## src/rtl/overlap_save_pkg.sv

```systemverilog
// Shared types and helpers for the overlap-save framer.
// Counter widths derive from cnt_width() in the top, since a package cannot see module parameters.
package overlap_save_pkg;

  typedef enum logic [0:0] {
    StFill,
    StRun
  } state_e;

  // $clog2 with a floor of one bit, so a counter over a single value still has a width.
  function automatic int unsigned cnt_width(input int unsigned n);
    return (n > 1) ? $clog2(n) : 1;
  endfunction

endpackage

```

## src/rtl/os_shift_buffer.sv

```systemverilog
// N_FFT x NB_DATA shift register. Index 0 is the oldest sample; new samples enter the top slice.
// Exposes the next-state contents so the framer can snapshot a frame that includes this cycle's sample.
module os_shift_buffer #(
  parameter int unsigned NB_DATA = 16,
  parameter int unsigned N_FFT   = 32
) (
  input  logic                       i_clk,
  input  logic                       i_rst_n,
  input  logic                       i_shift,
  input  logic [NB_DATA-1:0]         i_data,
  output logic [NB_DATA*N_FFT-1:0]   o_taps_next
);

  logic [NB_DATA*N_FFT-1:0] taps_q;

  always_comb begin
    o_taps_next = taps_q;
    if (i_shift) begin
      o_taps_next = {i_data, taps_q[NB_DATA*N_FFT-1:NB_DATA]};
    end
  end

  always_ff @(posedge i_clk) begin
    if (!i_rst_n) begin
      taps_q <= '0;
    end else begin
      taps_q <= o_taps_next;
    end
  end

endmodule

```

## src/rtl/overlap_save_framer.sv

```systemverilog
// Overlap-save input framer: serial samples in, N_FFT-sample frames advancing by N_HOP out.
// Define OVERLAP_SAVE_ZERO_PREFILL_EN to start in RUN with a zeroed buffer (first frame after N_HOP).
module overlap_save_framer
  import overlap_save_pkg::*;
#(
  parameter int unsigned NB_DATA      = 16,
  parameter int unsigned N_FFT        = 32,
  parameter int unsigned N_HOP        = 16,
  parameter int unsigned NB_FRAME_CNT = 8
) (
  input  logic                       i_clk,
  input  logic                       i_rst_n,
  input  logic                       i_valid,
  input  logic [NB_DATA-1:0]         i_data,
  output logic                       o_ready,
  output logic                       o_valid,
  input  logic                       i_ready,
  output logic [NB_DATA*N_FFT-1:0]   o_data,
  output logic [NB_FRAME_CNT-1:0]    o_frame_cnt
);

  localparam int unsigned NB_FILL_CNT = cnt_width(N_FFT);
  localparam int unsigned NB_HOP_CNT  = cnt_width(N_HOP);
  localparam logic [NB_FILL_CNT-1:0] FillMax = NB_FILL_CNT'(N_FFT - 1);
  localparam logic [NB_HOP_CNT-1:0]  HopMax  = NB_HOP_CNT'(N_HOP - 1);

`ifdef OVERLAP_SAVE_ZERO_PREFILL_EN
  localparam state_e StReset = StRun;
`else
  localparam state_e StReset = StFill;
`endif

  state_e                      state_q, state_d;
  logic [NB_FILL_CNT-1:0]      fill_cnt_q, fill_cnt_d;
  logic [NB_HOP_CNT-1:0]       hop_cnt_q, hop_cnt_d;
  logic                        valid_q, valid_d;
  logic [NB_DATA*N_FFT-1:0]    frame_q, frame_d;
  logic [NB_FRAME_CNT-1:0]     frame_cnt_q, frame_cnt_d;
  logic [NB_DATA*N_FFT-1:0]    taps_next;
  logic                        acc;
  logic                        snap;
  logic                        frame_done_next;

  // Stall only when the sample we would take completes a frame that has nowhere to go.
  always_comb begin
    frame_done_next = (state_q == StFill) ? (fill_cnt_q == FillMax) : (hop_cnt_q == HopMax);
    o_ready         = !(frame_done_next && valid_q && !i_ready);
    acc             = i_valid && o_ready;
  end

  os_shift_buffer #(
    .NB_DATA (NB_DATA),
    .N_FFT   (N_FFT)
  ) u_shift_buffer (
    .i_clk       (i_clk),
    .i_rst_n     (i_rst_n),
    .i_shift     (acc),
    .i_data      (i_data),
    .o_taps_next (taps_next)
  );

  always_comb begin
    state_d    = state_q;
    fill_cnt_d = fill_cnt_q;
    hop_cnt_d  = hop_cnt_q;
    snap       = 1'b0;
    if (acc) begin
      unique case (state_q)
        StFill: begin
          if (fill_cnt_q == FillMax) begin
            snap       = 1'b1;
            state_d    = StRun;
            fill_cnt_d = '0;
            hop_cnt_d  = '0;
          end else begin
            fill_cnt_d = fill_cnt_q + NB_FILL_CNT'(1);
          end
        end
        StRun: begin
          if (hop_cnt_q == HopMax) begin
            snap      = 1'b1;
            hop_cnt_d = '0;
          end else begin
            hop_cnt_d = hop_cnt_q + NB_HOP_CNT'(1);
          end
        end
        default: state_d = StReset;
      endcase
    end
  end

  // A snapshot wins over consumption, so back-to-back frames leave no bubble.
  always_comb begin
    valid_d     = valid_q;
    frame_d     = frame_q;
    frame_cnt_d = frame_cnt_q;
    if (snap) begin
      valid_d     = 1'b1;
      frame_d     = taps_next;
      frame_cnt_d = frame_cnt_q + NB_FRAME_CNT'(1);
    end else if (valid_q && i_ready) begin
      valid_d = 1'b0;
    end
  end

  always_ff @(posedge i_clk) begin
    if (!i_rst_n) begin
      state_q     <= StReset;
      fill_cnt_q  <= '0;
      hop_cnt_q   <= '0;
      valid_q     <= 1'b0;
      frame_q     <= '0;
      frame_cnt_q <= '0;
    end else begin
      state_q     <= state_d;
      fill_cnt_q  <= fill_cnt_d;
      hop_cnt_q   <= hop_cnt_d;
      valid_q     <= valid_d;
      frame_q     <= frame_d;
      frame_cnt_q <= frame_cnt_d;
    end
  end

  assign o_valid     = valid_q;
  assign o_data      = frame_q;
  assign o_frame_cnt = frame_cnt_q;

endmodule

```

## config.mk

```make
export PLATFORM = asap7
export DESIGN_NAME = overlap_save_framer
export DESIGN_NICKNAME = d
export VERILOG_FILES = /design/src/rtl/overlap_save_pkg.sv /design/src/rtl/os_shift_buffer.sv /design/src/rtl/overlap_save_framer.sv
export SDC_FILE = /design/constraint.sdc
export NUM_CORES = 2
export LEC_CHECK = 0
export BUFFER_PORTS_ARGS = -buffer_cell BUFx2_ASAP7_75t_R
export CORE_MARGIN = 0.75
export CORE_UTILIZATION = 53
export CORNER = TC
export CTS_CLUSTER_DIAMETER = 40
export DETAILED_ROUTE_END_ITERATION = 8
export HOLD_SLACK_MARGIN = 15.0
export PLACE_DENSITY = 0.86
export SLEW_MARGIN = 20
export SYNTH_ARGS = -nofsm -noshare
export SYNTH_HDL_FRONTEND = slang
export SYNTH_SLANG_ARGS = --single-unit
export TNS_END_PERCENT = 100
```

## constraint.sdc

```tcl
# times in ps, capacitances in fF
create_clock -name i_clk -period 290 [get_ports i_clk]
set_input_delay 58 -clock i_clk [delete_from_list [all_inputs] [get_ports i_clk]]
set_output_delay 58 -clock i_clk [all_outputs]
set_load 1 [all_outputs]
```

# Word-level counts from Yosys, hierarchy flattened
# Index checks and enable logic that the tools add are counted.
# word_totals
register_bits	1043
input_bits	20
out_inout_bits	522
wordCells	36
# op_classes
addsub	3
eq_ne	3
n_mux	13
bitwise	1
reduce_logical	9
# op_table
cell	count
2-to-1 mux 512 bit	1
adder 8 x 1 -> 8 bit, second input constant	1
2-to-1 mux 4 bit	2
case mux 4 bit (2 select lines)	1
2-to-1 mux 1 bit	7
adder 5 x 1 -> 5 bit, second input constant	1
equality test 5 bit, second input constant	1
2-to-1 mux 5 bit	1
adder 4 x 1 -> 4 bit, second input constant	1
equality test 4 bit, second input constant	1
logical AND 1 bit	4
AND reduction 2 bit	2
zero test 1 bit	2
inequality test 2 x 1 -> 1 bit, second input constant	1
case mux 1 bit (2 select lines)	1
nonzero test 2 bit	1
NOT 1 bit	1

# Depth between registers and ports, before layout
# depth
ltp_word	8
ltp_mapped	9
ltp_nobuf	4

# Cells and area by module
# Synthesis repeated with hierarchy kept, for this count alone.
# hier_totals
hier_cells	5187
hier_area_um2	667.560
# modules_own_cells
mod	n_inst	cells_per_inst	area_each_um2	seq_area_each_um2
os_shift_buffer	1	2785	352.340	149.299
overlap_save_framer	1	2402	315.220	154.840

# Worst setup path after synthesis
# No wires, ideal clock.
# synth_timing
path_kind	register to output
start	reg fill_cnt_q[3]
end	out o_ready
arrival_time_ps	267.7
required_ps	232.0
setup_slack_ps	-35.7
stages_incl_launch_ff	7
path_buffers	3
path_cell_list	DFFHQNx1 OR5x1 BUFx3 OAI21x1 NAND2x2 BUFx2 BUFx3
# synth_between
elab_chain_cells	5
# synth_rtl
element	line	rtl
from (decl)	overlap_save_framer.sv:34	logic [NB_FILL_CNT-1:0] fill_cnt_q, fill_cnt_d;
from (signal assigned)	overlap_save_framer.sv:116	fill_cnt_q <= fill_cnt_d;
equality test 5 bit	overlap_save_framer.sv:46	frame_done_next = (state_q == StFill) ? (fill_cnt_q == FillMax) : (hop_cnt_q == HopMax);
2-to-1 mux 1 bit	overlap_save_framer.sv:46	
logical AND 1 bit (2 in series)	overlap_save_framer.sv:47	o_ready = !(frame_done_next && valid_q && !i_ready);
zero test 1 bit	overlap_save_framer.sv:47	
to (decl)	overlap_save_framer.sv:15	output logic o_ready,
# Every way passes these cells.

# Final worst setup path
# layout_timing
start	reg fill_cnt_q[2]
end	reg u_shift_buffer.taps_q[201]
# layout_between
elab_chain_cells	7
# layout_rtl
element	line	rtl
equality test 5 bit	overlap_save_framer.sv:46	
2-to-1 mux 1 bit	overlap_save_framer.sv:46	
logical AND 1 bit (2 in series)	overlap_save_framer.sv:47	
zero test 1 bit	overlap_save_framer.sv:47	
logical AND 1 bit	overlap_save_framer.sv:48	acc = i_valid && o_ready;
2-to-1 mux 512 bit	os_shift_buffer.sv:18	if (i_shift) begin
to (signal assigned)	os_shift_buffer.sv:27	taps_q <= o_taps_next;
to (decl)	os_shift_buffer.sv:14	logic [NB_DATA*N_FFT-1:0] taps_q;
# Every way passes these cells.
# A chain may end at the register's enable or synchronous reset.

==> impl_metrics.py <==
metrics = {
    "logic_synthesis": {
        "synth_area_sq_um": 615,
        "ys_ff_latch": 1027,
        "postSynthAreaPerCell_sq_um": 0.159,
        "synthArstFlopShare": 0,
        "seq_area_frac_synth": 0.487,
        "yosysWarnings": 1,
        "synth_most_common_cell": "DFFHQNx1",
        "synthCells": 3865,
        "synth_common_cells": "1027 x DFFHQNx1, 547 x INVx1, 498 x OAI22x1",
        "ys_types": 30,
        "synthFlopType": "DFFHQNx1",
        "synth_top_area_share": 0.487,
        "syn-num-nets": 3885,
        "yosysTopAreaCell": "DFFHQNx1",
        "synth.area.top_cells": "DFFHQNx1 49%, OAI22x1 12%, AOI221x1 7.8%",
    },
    "placement": {
        "place_congestion": 0.585,
        "postPlaceCellArea_sq_um": 649,
        "port_buffers": 541,
        "dpl.hpwl_um": 9730,
        "pre_cts_slack_ps": -27.0,
    },
    "clocking": {
        "clock_sinks": 1027,
        "cts_tree": "built",
        "cts-root-buf": "BUFx8",
        "cts.clk_slew.worst_paths_ps": 19,
        "clk_latency_ps": 106,
        "cts_htree_levels": 2,
        "cts_buffers": 51,
        "cts_max_path_buffers": 3,
    },
    "setup_path": {
        "crit_path_frequent_cell": "BUFx6f",
        "worstSetupEndpoint": "u_shift_buffer.taps_q[201]",
        "cp.arrival_ps": 439,
        "regToRegStartpoint": "fill_cnt_q[2]",
        "r2r_setup_slack_ps": -66,
        "cpPeakStageDelay_ps": 56,
        "startpoint": "fill_cnt_q[2]",
        "cp_cell_sequence": "OR5x1 -> BUFx3 -> BUFx6f -> OR3x2 -> BUFx6f -> BUFx12f -> BUFx12f -> BUFx6f -> AND4x1 -> AOI211x1",
        "crit_path_start_kind": "flop",
        "r2r_end": "u_shift_buffer.taps_q[201]",
        "crit_type": "flop to flop",
        "critPathRequiredTime_ps": 373,
        "cp_max_fo": 8,
        "r2r.worst_path.cells": 10,
        "endpoint_kind": "flop",
        "worst_path_max_delay_cell": "OR5x1",
    },
    "timing": {
        "finalCriticalPeriod_ps": 356,
        "rsz0062_at_grt": "true",
        "timing.final.crit_share": 1.23,
        "setup_slack_ps": -66.2,
        "finClkSkew_ps": 12.1,
        "fmax_ghz": 2.81,
        "setup_viol": 1012,
        "worst_hold_slack_ps": 25.1,
        "slew_headroom": 0.0740,
        "slew_violations": 0,
        "hold_viol": 0,
        "tightest_slew_ps": 296,
    },
    "detailed_routing": {
        "via_count": 43649,
        "ant_nets": 0,
        "drc": 0,
        "drt_iter0_drc": 1334,
        "wl_um": 16800,
        "viasPerCell": 8.92,
        "wl_m3_um": 8420,
        "wl_m4_um": 2110,
        "wl_m2_um": 5570,
        "wl_per_cell_um": 3.43,
        "dr.pass1.iters": 6,
    },
    "final_layout": {
        "utilization": 0.648,
        "final_cell_area_sq_um": 744,
        "area_growth_pct": 21.1,
        "nets": 4564,
        "layout-drive-gt1-share": 0.313,
        "nFillCells": 3966,
        "n_antenna_cell": 0,
    },
    "hold_path": {
        "min_path_type": "input port to flop",
    },
    "run": {
        "maxCapViolCount": 0,
    },
    "floorplan": {
        "core_sq_um": 1150,
        "rows": 125,
        "pin_count": 542,
        "dieArea_sq_um": 1260,
        "start_util": 0.536,
        "die_w_um": 35.6,
        "die_h_um": 35.6,
    },
    "global_route": {
        "grt_util_all_layers": 0.145,
        "grt_max_degree": 171,
        "grt_pass1_wl_um": 23400,
        "use_m3": 0.300,
        "grt_pass1_vias": 38303,
        "top_usage_layer": "M2",
        "grt-ovfl-total": 0,
        "m2_usage": 0.333,
        "grt_use_m4": 0.0384,
    },
    "power": {
        "ir_drop_v": 0.00592,
        "clock_power_share": 0.359,
        "power_switching_mw": 2.01,
        "swShare": 0.245,
        "p_int_mw": 6.20,
        "power_mw": 8.21,
        "pwr-share-seq": 0.547,
        "p_per_area_nw_per_um2": 11000,
        "cellLeakagePower_nw": 745,
        "p_comb_frac": 0.094,
    },
    "run_status": {
        "violations": "negative setup slack",
        "run_status": "finished with violations",
    },
}
worst min-delay path by stage:
stage,start,endpoint,slack (ps),depth (start not counted)
floorplan,o_data[476],o_data[476],50,1
global placement,o_data[458],o_data[458],52,1
detailed placement,o_data[455],o_data[455],52,1
finish,i_data[8],u_shift_buffer.taps_q[504],25,5
CTS,i_data[8],u_shift_buffer.taps_q[504],15,5
global route,i_data[15],u_shift_buffer.taps_q[511],18,5
layout make-up:
cell class	count	area (sq um)	area share
inverter	547	24.0	0.0323
timing repair buffer	1065	143	0.192
tap	313	9.13	0.0123
sequential	1027	299	0.402
clock buffer	80	20.5	0.0275
clock inverter	9	0.991	0.00133
multi-input combinational	1852	247	0.332
per-stage QoR:
step                      setup TNS (ps)  std cells
after floorplan                   -11995       3865
after global placement             -8879       4493
after detailed placement          -11389       4494
after CTS                         -26183       4831
after global routing              -47132       4893
final                             -37242       4893
timing repair:
item / 4_1_cts / 5_1_grt
gates cloned: 127 / 45
hold endpoints to repair: 48 / 0
gates resized for setup: 441 / 284
endpoints found under the setup margin: 996 / 1014
hold buffers: 36 / 0
setup buffers: 87 / 61
pin swaps: 58 / 131
metal layers:
layer	vias to the layer above	part of all wire
M4	605	0.13
M6	2	0.000060
M5	4	0.039
M3	3902	0.50
M2	23998	0.33
M1	15138	-
M7	-	0.00018
critical path: cells and delay by family (launching register included):
| family | cells | cell delay, ps |
|---|---|---|
| buffers and inverters | 6 | 133 |
| and+or+nand+nor | 3 | 122 |
| DFF | 1 | 55 |
| AOI/OAI and AO/OA | 1 | 14 |
cell usage in the layout, fill, tap and decap left out, drive strengths merged:
cell / n
BUF: 1145
DFFHQN: 1027
INV: 556
OAI22: 498
AOI211: 263
AND4: 262
OR3: 262
AND2: 244
AOI221: 235
AO21: 16
OA211: 13
AND3: 8
OA21: 8
AND5: 7
OR4: 6
AOI21: 6
NOR2: 6
OR5: 5
NAND2: 5
AO31: 2
NOR3: 2
OAI21: 1
OR2: 1
AO33: 1
NAND3: 1
registers in the layout, summed over array words and instances, names as in the netlist:
signal / flops
o_valid: 1
fill_cnt_q: 5
state_q: 1
hop_cnt_q: 4
o_frame_cnt: 8
o_data: 512
u_shift_buffer.taps_q: 496
power by group through the flow:
stage / registers, mW / clock network [mW] / logic (mW)
CTS: 4.50 / 2.92 / 0.714
global route: 4.49 / 3.03 / 0.793
floorplan: 4.60 / 0 / 0.563
finish: 4.49 / 2.95 / 0.772
global placement: 4.64 / 0 / 0.571
detailed placement: 4.64 / 0 / 0.578
cell families (layout without fill, tap and decap cells):
family / Yosys count / after routing / synth area share
buffers and inverters: 986 / 1701 / 0.111
AND/OR/NAND/NOR: 809 / 809 / 0.122
AO/OA/AOI/OAI: 1043 / 1043 / 0.279
flip-flops: 1027 / 1027 / 0.487
No activity file was read; power rests on OpenSTA's default activity.
